### src/rtl/scarv_soc_bram_bridge_pkg.sv
// ---------------------------------------------------------------------------
// scarv_soc_bram_bridge_pkg
//
// Shared types and helpers for the BRAM bridge:
//   rsp_entry_t    - one buffered response {rdata, error}
//   RSP_W          - packed width of rsp_entry_t
//   addr_in_range  - byte-address window check against [base, base+size)
// ---------------------------------------------------------------------------
package scarv_soc_bram_bridge_pkg;

  localparam int RSP_W = 33;

  typedef struct packed {
    logic [31:0] rdata;
    logic        error;
  } rsp_entry_t;

  // Window check done in 33 bits so a BRAM mapped at the very top of the
  // address space cannot wrap its upper bound back to zero.
  function automatic logic addr_in_range(input logic [31:0] addr,
                                         input logic [31:0] base,
                                         input logic [32:0] size);
    logic [32:0] a;
    logic [32:0] lo;
    logic [32:0] hi;
    a  = {1'b0, addr};
    lo = {1'b0, base};
    hi = lo + size;
    return (a >= lo) && (a < hi);
  endfunction

endpackage

### src/rtl/scarv_soc_bram_bridge_fifo.sv
// ---------------------------------------------------------------------------
// scarv_soc_bram_bridge_fifo
//
// Small synchronous FIFO holding bridge responses. Head is presented
// combinationally on dout; pointers wrap modulo DEPTH (DEPTH need not be a
// power of two).
//
// Ports:
//   clk    in   clock
//   rst    in   synchronous active-high reset (empties the FIFO)
//   push   in   write din this cycle (ignored when full)
//   din    in   entry to write
//   pop    in   drop head this cycle (ignored when empty)
//   dout   out  head entry
//   count  out  number of stored entries
//   full   out  count == DEPTH
//   empty  out  count == 0
// ---------------------------------------------------------------------------
module scarv_soc_bram_bridge_fifo #(
  parameter int WIDTH = 33,
  parameter int DEPTH = 4,
  localparam int PW = (DEPTH > 1) ? $clog2(DEPTH) : 1,
  localparam int CW = $clog2(DEPTH + 1)
) (
  input  logic             clk,
  input  logic             rst,
  input  logic             push,
  input  logic [WIDTH-1:0] din,
  input  logic             pop,
  output logic [WIDTH-1:0] dout,
  output logic [CW-1:0]    count,
  output logic             full,
  output logic             empty
);

  logic [WIDTH-1:0] mem [DEPTH];
  logic [PW-1:0]    wr_ptr;
  logic [PW-1:0]    rd_ptr;
  logic             do_push;
  logic             do_pop;

  assign do_push = push && !full;
  assign do_pop  = pop && !empty;

  function automatic logic [PW-1:0] ptr_inc(input logic [PW-1:0] p);
    return (p == PW'(DEPTH - 1)) ? '0 : p + PW'(1);
  endfunction

  // Pointer and occupancy bookkeeping; a simultaneous push and pop leaves
  // the count unchanged.
  always_ff @(posedge clk) begin
    if (rst) begin
      wr_ptr <= '0;
      rd_ptr <= '0;
      count  <= '0;
    end else begin
      if (do_push) wr_ptr <= ptr_inc(wr_ptr);
      if (do_pop)  rd_ptr <= ptr_inc(rd_ptr);
      if (do_push && !do_pop)
        count <= count + CW'(1);
      else if (do_pop && !do_push)
        count <= count - CW'(1);
    end
  end

  // Storage needs no reset: entries are only visible once counted.
  always_ff @(posedge clk) begin
    if (do_push) mem[wr_ptr] <= din;
  end

  assign dout  = mem[rd_ptr];
  assign full  = (count == CW'(DEPTH));
  assign empty = (count == '0);

endmodule

### src/rtl/scarv_soc_bram_bridge.sv
// ---------------------------------------------------------------------------
// scarv_soc_bram_bridge
//
// Drives one port of the SoC dual-port BRAM from the valid/ready memory bus.
// Requests are range-checked and turned into BRAM strobes in the accept
// cycle; the read data comes back one cycle later and is pushed into a
// response FIFO so that a stalled consumer never loses it. Responses,
// including error responses, leave strictly in request order.
//
// Configuration macro:
//   SCARV_SOC_BRAM_BRIDGE_ALIGN_CHECK_EN - when defined, misaligned
//   addresses (req_addr[1:0] != 0) produce an error response and leave the
//   BRAM untouched. When undefined, the low bits go to the BRAM unchanged.
//
// Parameters:
//   DEPTH      BRAM size in bytes (power of two)
//   BASE       byte address of BRAM byte 0 (DEPTH-aligned)
//   WRITE_EN   0 makes the port read-only; writes then report an error
//   RSP_DEPTH  response FIFO entries (>= 2, >= 3 for full throughput)
//
// Ports:
//   clka, rsta               clock, synchronous active-high reset
//   req_valid/ready          request handshake
//   req_addr/wen/strb/wdata  request payload
//   rsp_valid/ready          response handshake
//   rsp_rdata/error          response payload (rdata is 0 for writes/errors)
//   bram_en/we/addr/din      BRAM port strobes
//   bram_dout                BRAM read data, valid the cycle after bram_en
// ---------------------------------------------------------------------------
module scarv_soc_bram_bridge
  import scarv_soc_bram_bridge_pkg::*;
#(
  parameter int          DEPTH     = 1024,
  parameter logic [31:0] BASE      = 32'h0000_0000,
  parameter int          WRITE_EN  = 1,
  parameter int          RSP_DEPTH = 4,
  localparam int         LW        = $clog2(DEPTH)
) (
  input  logic          clka,
  input  logic          rsta,
  input  logic          req_valid,
  output logic          req_ready,
  input  logic [31:0]   req_addr,
  input  logic          req_wen,
  input  logic [3:0]    req_strb,
  input  logic [31:0]   req_wdata,
  output logic          rsp_valid,
  input  logic          rsp_ready,
  output logic [31:0]   rsp_rdata,
  output logic          rsp_error,
  output logic          bram_en,
  output logic [3:0]    bram_we,
  output logic [LW-1:0] bram_addr,
  output logic [31:0]   bram_din,
  input  logic [31:0]   bram_dout
);

  localparam int CW = $clog2(RSP_DEPTH + 1);

  logic [CW-1:0]    fifo_count;
  logic             fifo_full;
  logic             fifo_empty;
  logic [RSP_W-1:0] head_bits;
  rsp_entry_t       head_entry;
  rsp_entry_t       push_entry;

  logic             inflight;
  logic             inflight_err;
  logic             inflight_wen;

  logic             fire;
  logic             align_ok;
  logic             write_ok;
  logic             access_ok;
  logic             pop;

  // A slot is reserved for every accepted request from acceptance until its
  // response is consumed, so the FIFO can never overflow. Only registered
  // state feeds this, never rsp_ready. The full term is implied by the sum
  // but keeps the FIFO status visible in the ready path.
  assign req_ready = !rsta && !fifo_full &&
                     ((32'(fifo_count) + 32'(inflight)) < 32'(RSP_DEPTH));
  assign fire      = req_valid && req_ready;

`ifdef SCARV_SOC_BRAM_BRIDGE_ALIGN_CHECK_EN
  assign align_ok = (req_addr[1:0] == 2'b00);
`else
  assign align_ok = 1'b1;
`endif

  assign write_ok  = !req_wen || (WRITE_EN != 0);
  assign access_ok = addr_in_range(req_addr, BASE, 33'(DEPTH)) && align_ok && write_ok;

  // BRAM strobes are combinational in the accept cycle; a rejected request
  // never touches the BRAM. BASE is DEPTH-aligned, so the low LW bits of the
  // subtraction are all that matter.
  assign bram_en   = fire && access_ok;
  assign bram_we   = (bram_en && req_wen) ? req_strb : 4'b0000;
  assign bram_addr = req_addr[LW-1:0] - BASE[LW-1:0];
  assign bram_din  = req_wdata;

  // In-flight stage: remembers what the request one cycle ago was, so the
  // BRAM read data arriving now can be tagged correctly.
  always_ff @(posedge clka) begin
    if (rsta) begin
      inflight     <= 1'b0;
      inflight_err <= 1'b0;
      inflight_wen <= 1'b0;
    end else begin
      inflight     <= fire;
      inflight_err <= !access_ok;
      inflight_wen <= req_wen;
    end
  end

  // Only successful reads carry BRAM data; writes and errors return zero.
  always_comb begin
    push_entry       = '0;
    push_entry.error = inflight_err;
    if (!inflight_err && !inflight_wen)
      push_entry.rdata = bram_dout;
  end

  assign pop = rsp_valid && rsp_ready;

  scarv_soc_bram_bridge_fifo #(
    .WIDTH (RSP_W),
    .DEPTH (RSP_DEPTH)
  ) u_rsp_fifo (
    .clk   (clka),
    .rst   (rsta),
    .push  (inflight),
    .din   (push_entry),
    .pop   (pop),
    .dout  (head_bits),
    .count (fifo_count),
    .full  (fifo_full),
    .empty (fifo_empty)
  );

  // Head payload is forced to zero when nothing is buffered so the bus
  // never shows stale FIFO contents.
  assign head_entry = rsp_entry_t'(head_bits);
  assign rsp_valid  = !fifo_empty;
  assign rsp_rdata  = rsp_valid ? head_entry.rdata : 32'h0;
  assign rsp_error  = rsp_valid && head_entry.error;

endmodule

### config.mk
export PLATFORM = ihp-sg13g2
export DESIGN_NAME = scarv_soc_bram_bridge
export DESIGN_NICKNAME = d
export VERILOG_FILES = /design/src/rtl/scarv_soc_bram_bridge_pkg.sv /design/src/rtl/scarv_soc_bram_bridge_fifo.sv /design/src/rtl/scarv_soc_bram_bridge.sv
export SDC_FILE = /design/constraint.sdc
export NUM_CORES = 1
export LEC_CHECK = 0
export ABC_AREA = 1
export BUFFER_PORTS_ARGS = -buffer_cell sg13g2_buf_4
export CORE_MARGIN = 25
export CORE_UTILIZATION = 40
export DETAILED_ROUTE_END_ITERATION = 8
export PLACE_DENSITY = 0.65
export SETUP_SLACK_MARGIN = 0.02
export SYNTH_ARGS = -nofsm -noshare
export SYNTH_HDL_FRONTEND = slang
export SYNTH_SLANG_ARGS = --single-unit
export TNS_END_PERCENT = 100
### constraint.sdc
create_clock -name clka -period 1.2 [get_ports clka]
set_clock_uncertainty 0.05 [all_clocks]
set_input_delay 0.06 -clock clka [delete_from_list [all_inputs] [get_ports clka]]
set_output_delay 0.06 -clock clka [all_outputs]
set_load 0.005 [all_outputs]
==> results.yml, run 1 <==
power_and_ir_drop:
  p_per_area_nw_per_um2: 1070
  p_seq_share_pct: 43.7
  vdd_ir_drop_max_uv: 15100
  p_switching_mw: 4.77
  p_leak_nw: 974
  combPwrFrac_pct: 28.8
  internal_power_mw: 16.0
  total_power_mw: 20.8
  p_sw_share_pct: 22.9
  clkPwrFrac_pct: 27.5
grt:
  grt_max_degree: 17
  track_usage_pct: 6.85
  grt_pass1_vias: 6451
  grt_use_metal3_pct: 11.4
  grt_pass1_wl_mm: 43.1
  grt-ovfl-total: 0
  grtUsagemetal2_pct: 16.5
  grt_antenna_before_repair: 0
  grt-busiest-layer: "Metal2"
  grt_use_metal4_pct: 0.0641
hold_path:
  hp-class: "in2out"
  hold_depth: 0
  min_from: "req_addr[0]"
  hold_end: "bram_addr[0]"
setup_path:
  regToRegEndpoint: "u_rsp_fifo.mem[3][22]$_DFFE_PP_"
  reg2reg_from: "u_rsp_fifo.count[1]$_SDFFE_PP0P_"
  path_class: "reg2out"
  cp-end-kind: "output port"
  start_kind: "flip-flop"
  cp_max_fo: 8
  crit_required_ns: 1.09
  ff2ff_path_depth: 9
  cp_data_arrival_time_ns: 1.27
  rrSetupSlack_ns: -0.05
sta:
  fin_crit_sh_pct: 115
  timing.fmax_mhz: 725
  finalMaxSlewViolations: 0
  setup_viol: 102
  tightest_slew_ns: 0.245
  grt_setup_unrepaired: "true"
  finalCriticalPeriod_ns: 1.38
  drv_fanout: 1
  slew_headroom_pct: 90.2
  fin_ws_ns: -0.179
  hold_violations: 0
yosys:
  synthCells: 785
  synth.cell_area_sq_um: 13200
  yosysWarnings: 1
  seq_area_frac_synth_pct: 53.5
  synthFlopType: "dfrbpq_1"
  syn_area_per_cell_sq_um: 16.8
  synth_cell_types: 25
  ys_seq_elements: 144
place:
  gp_congestion: 0.580
  dp_cells: 1029
  numPortBuffers: 102
  hpwl_mm: 19.7
cts:
  cts_root_buf: "buf_8"
  htree_levels: 5
  clk_pin_slew_ns: 0.03
  cts_tree: "done"
  clk_latency_ns: 0.37
  cts.sinks: 144
  cts_made_buffers: 49
  clk_path_buf_depth: 3
final_layout:
  layout_common_cells: "144 x tiehi, 138 x dfrbpq_1, 131 x o21ai_1"
  layout-drive-gt1-share_pct: 27.2
  area_growth_pct: 48.0
  n_antenna_cell: 0
  final_cells: 1164
  final_nets: 1255
  seqCellArea_sq_um: 7070
  layout_commonest_cell: "tiehi"
  final.fill_count: 1616
  multi_input_area_sq_um: 4960
floorplanning:
  coreArea_sq_um: 32100
  dieArea_sq_um: 53700
  rows: 47
  start_util_pct: 41.0
  n_tap_cell: 0
  num_io_pins: 187
  die_h_microns: 232
  die_w_microns: 232
detailed_routing:
  wl_mm: 28.1
  drt_iter0_drc: 248
  first_pass_iters: 4
  drc: 0
  vias: 6087
  postRouteAntennaNets: 0
  vias_per_cell: 5.23
  post_drt_wl_per_cell_microns: 24.1
status:
  failed_checks: "max-fanout violations, negative setup slack"
  run_status: "finished with violations"
flow_run:
  cap_violations: 0
## cell type report
class	instances	share of cell area, %
Tie cell	144	5.35
Clock buffer	49	7.70
Multi-Input combinational cell	470	25.4
Timing Repair Buffer	268	22.8
Clock inverter	16	0.446
Sequential cell	144	36.2
Inverter	73	2.12
## how the worst max path moves through the flow
stage,to,slack [ns],cells past startpoint,from
after floorplan,u_rsp_fifo.mem[3][10]$_DFFE_PP_,0.10,8,u_rsp_fifo.count[0]$_SDFFE_PP0P_
after detailed placement,u_rsp_fifo.mem[2][2]$_DFFE_PP_,-0.04,9,u_rsp_fifo.count[1]$_SDFFE_PP0P_
after global routing,bram_we[0],-0.27,7,u_rsp_fifo.count[0]$_SDFFE_PP0P_
after global placement,rsp_rdata[21],0.03,7,u_rsp_fifo.count[0]$_SDFFE_PP0P_
after CTS,bram_we[0],-0.18,7,u_rsp_fifo.count[0]$_SDFFE_PP0P_
final,rsp_rdata[11],-0.18,8,u_rsp_fifo.count[0]$_SDFFE_PP0P_
## worst max-delay path, cell delays in order (launching register included)
cell and delay, ns:
dfrbpq_2 0.19, buf_2 0.08, buf_8 0.07, nor3_2 0.13
buf_8 0.12, buf_16 0.08, buf_16 0.07, a21oi_1 0.04
buf_4 0.10
## sequential cells by signal (all words and copies together), names as in the netlist, named ones only
name	count
inflight_wen	1
u_rsp_fifo.wr_ptr	2
inflight_err	1
u_rsp_fifo.count	3
u_rsp_fifo.mem	132
u_rsp_fifo.rd_ptr	2
inflight	1
## cells in the mapped netlist, types with 4 or more instances
library cell	n	area, sq um
a21oi_1	103	934
buf_1	68	494
buf_2	11	99.8
buf_4	4	58.1
buf_8	11	259
dfrbpq_1	144	7050
inv_1	73	397
mux2_1	64	1160
nand2_1	86	624
nand3_1	6	54.4
nor2_1	17	123
nor2b_1	40	363
nor3_1	7	63.5
o21ai_1	131	1190
## per-stage QoR
step	TNS, ns	cell area [sq um]	setup WS, ns	hold WS, ns	utilization, %
global route	-18.14	19500	-0.273	0.0700	60.8
floorplan	0	14200	0.103	0.100	-
global placement	0	15700	0.0303	0.0700	48.7
CTS	-4.90	18800	-0.176	0.0700	58.4
finish	-7.28	19500	-0.179	0.0700	60.8
detailed placement	-0.135	15700	-0.0371	0.0700	48.7
## cells by family after synthesis
logic type                share of synthesized area, %
and+or+nand+nor                                   10.4
DFF                                               53.5
AOI/OAI and AO/OA                                 16.2
muxes                                             8.80
buffers and inverters                             10.9
xor gates and xnor gates                         0.110
other                                           0.0550
## power by group through the flow
| stage | Combinational (mW) | Sequential [mW] | Clock, mW |
|---|---|---|---|
| 6_report | 5.99 | 9.09 | 5.73 |
| 2_1_floorplan | 2.45 | 8.97 | 0 |
| 5_1_grt | 6.53 | 9.20 | 6.05 |
| 3_3_place_gp | 4.23 | 9.08 | 0 |
| 4_1_cts | 5.15 | 9.09 | 5.79 |
| 3_5_place_dp | 4.28 | 9.12 | 0 |
## routing by layer
metal / vias up / routed length (microns)
Metal1: 3268 / -
Metal2: 2703 / 14600
Metal3: 116 / 12800
Metal4: 0 / 619
Metal5: - / 0
## repair_timing
| action | in CTS | in global routing |
|---|---|---|
| setup endpoints to repair | 55 | 178 |
| endpoints found under the hold margin | 135 | 0 |
| setup buffers | 14 | 18 |
| resized for setup | 127 | 71 |
| hold buffers | 40 | 0 |
| pin swaps | 14 | 11 |
Note: power is estimated with default switching activity, not from simulation.
==> inputs of run 2 (changes only) <==
--- a/config.mk
+++ b/config.mk
@@ -14,5 +14,6 @@
 export SETUP_SLACK_MARGIN = 0.02
 export SYNTH_ARGS = -nofsm -noshare
 export SYNTH_HDL_FRONTEND = slang
+export SYNTH_HIERARCHICAL = 1
 export SYNTH_SLANG_ARGS = --single-unit
 export TNS_END_PERCENT = 100
==> run 2 against run 1 <==
Effect of this change: the flow still finishes with violations (max-fanout violations, negative setup slack); worst hold slack is essentially flat; sequential cell count is the same; sequential share of layout area shrank 2.7 points; synthesized area is essentially flat.
==> results.yml, run 2 <==
final_layout:
  n_antenna_cell: 0
  final_cells: 1260
  largest-register: "u_rsp_fifo/mem"
  layout_commonest_cell: "nand2_1"
  fin_area_sq_um: 21100
  largest_reg_flops: 132
  layout_common_cells: "175 x nand2_1, 144 x tiehi, 140 x dfrbpq_1"
  area_growth_pct: 59.9
  largestRegisters: "u_rsp_fifo/mem: 132 flops, u_rsp_fifo/count: 3 flops"
  layout-drive-gt1-share_pct: 33.4
  final_nets: 1351
grt:
  track_usage_pct: 6.89
  grt_antenna_before_repair: 0
  grt-ovfl-total: 0
  grt_pass1_wl_mm: 43.5
  grt_pass1_vias: 6623
  grt_max_degree: 17
yosys:
  synth.cell_area_sq_um: 13200
  synth_commonest_cells: "212 x nand2_1, 144 x dfrbpq_1, 133 x o21ai_1, 77 x buf_1, 74 x nor2b_1"
  seq_area_frac_synth_pct: 53.4
  yosysMostFrequentCell: "nand2_1"
  synth.area.top_cells: "dfrbpq_1 53%, nand2_1 12%, o21ai_1 9.1%"
  yosysWarnings: 4
  synthCells: 866
  synth_cell_types: 27
  synth_top_cell_by_area: "dfrbpq_1"
  synthFlopType: "dfrbpq_1"
  synth_top_area_share_pct: 53.4
  ys_seq_elements: 144
  syn_area_per_cell_sq_um: 15.2
detailed_routing:
  drt_iter0_drc: 344
  post_drt_wl_per_cell_microns: 24.1
  vias_per_cell: 5.28
  wl_mm: 30.3
  drc: 0
  vias: 6655
  postRouteAntennaNets: 0
  first_pass_iters: 4
sta:
  grt_setup_unrepaired: "true"
  fin_crit_sh_pct: 116
  setup_viol: 155
  slew_headroom_pct: 91.2
  finalMaxSlewViolations: 0
  finalCriticalPeriod_ns: 1.39
  tightest_slew_ns: 0.220
  timing.fmax_mhz: 717
  setup_tns_ns: -9.29
  drv_fanout: 1
  fin_ws_ns: -0.195
  hold_violations: 0
  holdWs_ns: 0.0700
cts:
  htree_levels: 5
  clk_latency_ns: 0.37
  cts_made_buffers: 49
  cts_tree: "done"
  clk_pin_slew_ns: 0.02
  cts_root_buf: "buf_8"
  cts.sinks: 144
  clk_path_buf_depth: 3
hold_path:
  hold_depth: 0
  min_from: "req_wdata[4]"
  hold_end: "bram_din[4]"
  hp-class: "in2out"
place:
  dpl_cell_area_sq_um: 15600
  numPortBuffers: 102
  dp_cells: 1110
  gp_congestion: 0.573
  hpwl_mm: 20.6
power_and_ir_drop:
  p_per_area_nw_per_um2: 982
  p_leak_nw: 938
  combPwrFrac_pct: 26.7
  p_sw_share_pct: 23.0
  p_seq_share_pct: 45.6
  internal_power_mw: 16.0
  p_switching_mw: 4.77
  clkPwrFrac_pct: 27.7
  vdd_ir_drop_max_uv: 19300
setup_path:
  start_kind: "flip-flop"
  regToRegEndpoint: "u_rsp_fifo/mem[0][25]$_DFFE_PP_"
  cp_data_arrival_time_ns: 1.28
  cp_max_fo: 4
  crit_required_ns: 1.09
  rrSetupSlack_ns: -0.13
  path_class: "reg2out"
  reg2reg_from: "u_rsp_fifo/count[1]$_SDFFE_PP0P_"
  cp-end-kind: "output port"
  ff2ff_path_depth: 13
floorplanning:
  num_io_pins: 187
  n_tap_cell: 0
  dieArea_sq_um: 53700
  rows: 47
  die_w_microns: 232
  coreArea_sq_um: 32100
  start_util_pct: 41.1
  die_h_microns: 232
status:
  run_status: "finished with violations"
  failed_checks: "max-fanout violations, negative setup slack"
flow_run:
  cap_violations: 0
## run 2: cell count changes after synthesis, sizes merged, moves of 5 or more
| cell | before | now |
|---|---|---|
| a22oi | 0 | 33 |
| nand2 | 88 | 217 |
| buf | 97 | 103 |
| a21oi | 104 | 68 |
| nor2b | 40 | 75 |
| nor2 | 19 | 24 |
| mux2 | 64 | 0 |
| inv | 73 | 48 |
## run 2: cell families after synthesis
logic type | synth area share [%]
buffers and inverters | 9.47
AND/OR/NAND/NOR | 20.2
XOR/XNOR | 0.220
flip-flops | 53.4
other | 0.110
AO/OA/AOI/OAI | 16.6
## run 2: final cells by class
type	instances	area, sq um
fillers	1432	11000
flip-flops and latches	144	7060
repair buffers	290	5660
multi-input cells	569	5490
clock buffers	49	1500
tie cells	144	1050
inverters	48	281
clock inverters	16	87.1
## run 2: power by group through the flow
stage / registers (mW) / clock network [mW] / logic [mW]
detailed placement: 9.35 / 0 / 3.41
global route: 9.58 / 6.04 / 6.00
floorplan: 9.15 / 0 / 2.23
finish: 9.46 / 5.75 / 5.54
global placement: 9.33 / 0 / 3.33
CTS: 9.37 / 5.79 / 4.56
## run 2: through the flow
stage	utilization, %	power (mW)	worst slack, ns
4_1_cts	59.8	19.7	-0.211
3_3_place_gp	48.6	12.7	0.0472
5_1_grt	65.7	21.6	-0.330
3_5_place_dp	48.6	12.8	-0.0133
6_report	65.7	20.7	-0.195
2_1_floorplan	-	11.4	0.0675
## run 2: how the worst max path moves through the flow
stage	slack (ns)	cells after the start	end
6_report	-0.19	7	rsp_rdata[18]
5_1_grt	-0.33	9	bram_we[3]
4_1_cts	-0.21	9	bram_we[0]
3_5_place_dp	-0.01	8	u_rsp_fifo/mem[0][17]$_DFFE_PP_
3_3_place_gp	0.05	11	u_rsp_fifo/count[2]$_SDFFE_PP0P_
2_1_floorplan	0.07	12	u_rsp_fifo/count[2]$_SDFFE_PP0P_
## run 2: metal layers
metal / wire length (microns) / GRT usage [%] / vias to the layer above
Metal5: 4 / 0 / -
Metal4: 1110 / 0.304 / 2
Metal3: 13300 / 11.6 / 162
Metal2: 15900 / 16.2 / 2949
Metal1: - / - / 3542
## run 2: worst max-delay path, stage by stage, from the launching register on
cell	delay (ns)
dfrbpq_2	0.20
buf_8	0.10
buf_16	0.08
buf_16	0.07
a21oi_2	0.05
a22oi_1	0.17
nor2b_2	0.17
buf_8	0.08
## run 2: repair_timing
action                     in CTS  in global routing
pin swaps                      35                 54
setup buffers                  20                 36
hold buffers                   37                  0
gates resized for setup       177                223
hold endpoints to repair      136                  0
gates cloned                    0                  0
setup endpoints to repair      63                145
==> inputs of run 3 (changes only) <==
--- a/config.mk
+++ b/config.mk
@@ -5,13 +5,13 @@
 export SDC_FILE = /design/constraint.sdc
 export NUM_CORES = 1
 export LEC_CHECK = 0
-export ABC_AREA = 1
 export BUFFER_PORTS_ARGS = -buffer_cell sg13g2_buf_4
 export CORE_MARGIN = 25
 export CORE_UTILIZATION = 40
 export DETAILED_ROUTE_END_ITERATION = 8
 export PLACE_DENSITY = 0.65
 export SETUP_SLACK_MARGIN = 0.02
+export SKIP_CTS_REPAIR_TIMING = 1
 export SYNTH_ARGS = -nofsm -noshare
 export SYNTH_HDL_FRONTEND = slang
 export SYNTH_HIERARCHICAL = 1
==> run 3 against run 2 <==
Effect of this change: the flow finishes with violations (negative hold slack, max-fanout violations, negative setup slack); sequential share of layout area rose by 4.3 points; clock power down 0.7%; synthesized area down 0.85%; cell area fell by 11%; highest routed layer is now Metal4.
==> results.yml, run 3 <==
grt:
  track_usage_pct: 6.05
  grt_pass1_vias: 5116
  grt_antenna_before_repair: 0
  grt-ovfl-total: 0
  grt_pass1_wl_mm: 37.0
  grt_max_degree: 17
sta:
  setup_viol: 48
  hold_violations: 7
  slew_headroom_pct: 85.7
  drv_fanout: 1
  fin_ws_ns: -0.254
  finalMaxSlewViolations: 0
  finalCriticalPeriod_ns: 1.45
  grt_setup_unrepaired: "true"
  holdWs_ns: -0.188
  tightest_slew_ns: 0.358
  timing.fmax_mhz: 688
  fin_crit_sh_pct: 121
final_layout:
  layout_commonest_cell: "tiehi"
  largest_reg_flops: 132
  final_nets: 968
  n_antenna_cell: 0
  layout-drive-gt1-share_pct: 32.3
  largest-register: "u_rsp_fifo/mem"
  layout_common_cells: "144 x tiehi, 139 x dfrbpq_1, 127 x mux2_1"
  area_growth_pct: 42.8
  largestRegisters: "u_rsp_fifo/mem: 132 flops, u_rsp_fifo/count: 3 flops"
detailed_routing:
  drc: 0
  vias_per_cell: 5.32
  wl_mm: 25.3
  postRouteAntennaNets: 0
  wl_metal3_mm: 10.9
  post_drt_wl_per_cell_microns: 28.8
  vias: 4667
  wl_metal2_mm: 14.0
  drt_iter0_drc: 129
  dr_wl_metal4_microns: 417
  first_pass_iters: 4
floorplanning:
  num_io_pins: 187
  rows: 47
  dieArea_sq_um: 53300
  die_w_microns: 231
  die_h_microns: 231
  coreArea_sq_um: 32100
  n_tap_cell: 0
  start_util_pct: 40.8
yosys:
  syn_area_per_cell_sq_um: 24.7
  yosysMostFrequentCell: "dfrbpq_1"
  synth_top_cell_by_area: "dfrbpq_1"
  synth.cell_area_sq_um: 13100
  ys_seq_elements: 144
  synth_top_area_share_pct: 53.9
  synth.area.top_cells: "dfrbpq_1 54%, mux2_1 18%, mux4_1 9.6%"
  seq_area_frac_synth_pct: 53.9
  yosysWarnings: 4
  synthFlopType: "dfrbpq_1"
  synth_commonest_cells: "144 x dfrbpq_1, 127 x mux2_1, 56 x buf_1, 38 x nor2b_1, 34 x and2_1"
  synth_cell_types: 32
  synthCells: 530
setup_path:
  cp-end-kind: "output port"
  reg2reg_from: "u_rsp_fifo/count[1]$_SDFFE_PP0P_"
  start_kind: "flip-flop"
  path_class: "reg2out"
  cp_max_fo: 6
  crit_required_ns: 1.09
  cp_data_arrival_time_ns: 1.34
  ff2ff_path_depth: 9
  rrSetupSlack_ns: -0.06
  regToRegEndpoint: "u_rsp_fifo/rd_ptr[0]$_SDFFE_PP0P_"
hold_path:
  min_from: "rsta"
  hp-class: "in2reg"
  hold_end: "u_rsp_fifo/count[1]$_SDFFE_PP0P_"
  hold_depth: 2
status:
  run_status: "finished with violations"
  failed_checks: "negative hold slack, max-fanout violations, negative setup slack"
cts:
  cts.sinks: 144
  cts_tree: "done"
  clk_path_buf_depth: 3
  clk_latency_ns: 0.37
  cts_made_buffers: 49
  cts_root_buf: "buf_8"
  htree_levels: 5
  clk_pin_slew_ns: 0.03
place:
  gp_congestion: 0.558
  hpwl_mm: 18.5
  numPortBuffers: 102
  post-place-ws_ns: -0.0755
power_and_ir_drop:
  p_per_area_nw_per_um2: 774
  p_leak_nw: 1020
  vdd_ir_drop_max_uv: 12000
  total_power_mw: 14.5
flow_run:
  cap_violations: 0
==> run 3: worst max-delay path: stages, from the launching register on <==
cell,delay [ns]
dfrbpq_2,0.19
buf_8,0.08
buf_8,0.07
and3_1,0.10
nand3b_1,0.11
buf_4,0.11
nor4_2,0.17
buf_4,0.15
==> run 3: worst max-delay path by stage <==
stage,from,to
5_1_grt,u_rsp_fifo/count[0]$_SDFFE_PP0P_,bram_we[0]
6_report,u_rsp_fifo/count[0]$_SDFFE_PP0P_,bram_we[0]
4_1_cts,u_rsp_fifo/count[2]$_SDFFE_PP0P_,bram_we[0]
3_5_place_dp,u_rsp_fifo/count[1]$_SDFFE_PP0P_,flip-flop
3_3_place_gp,u_rsp_fifo/count[1]$_SDFFE_PP0P_,flip-flop
2_1_floorplan,u_rsp_fifo/count[0]$_SDFFE_PP0P_,u_rsp_fifo/count[1]$_SDFFE_PP0P_
==> run 3: cell families after synthesis <==
group / count (synthesis) / share of synthesized area, %
compound gates: 11 / 0.762
mux: 166 / 28.1
buf+inv: 87 / 7.91
flops: 144 / 53.9
other cells: 2 / 0.111
xor+xnor: 3 / 0.333
simple gates: 117 / 8.88
==> run 3: final cells by class <==
type	instances	area, sq um
Fill cell	1554	13400
Sequential cell	144	7060
Multi-Input combinational cell	297	5200
Timing Repair Buffer	219	3740
Clock buffer	49	1500
Tie cell	144	1050
Clock inverter	16	87.1
Inverter	8	61.7
==> run 3: metal layers <==
layer | global-route usage, % | up-vias | share of wire [%]
Metal4 | 0.370 | 0 | 1.6
Metal3 | 9.62 | 83 | 43
Metal5 | 0 | - | 0
Metal1 | - | 2529 | -
Metal2 | 14.8 | 2055 | 55
==> run 3: stage by stage <==
| step | utilization [%] | std cells | hold WS [ns] | cell area, sq um | setup TNS [ns] |
|---|---|---|---|---|---|
| floorplan | - | 672 | 0.0627 | 14100 | 0 |
| finish | 58.3 | 877 | -0.188 | 18700 | -4.86 |
| global placement | 47.8 | 754 | 0.0700 | 15300 | -0.151 |
| global route | 58.3 | 877 | -0.220 | 18700 | -12.13 |
| detailed placement | 47.8 | 754 | 0.0700 | 15300 | -0.873 |
| CTS | 52.8 | 819 | -0.230 | 16900 | -11.53 |
==> run 3: power breakdown <==
group	internal, mW	switching, mW
logic	0.883	0.353
clock network	3.99	1.73
registers	7.32	0.209
total	12.2	2.29
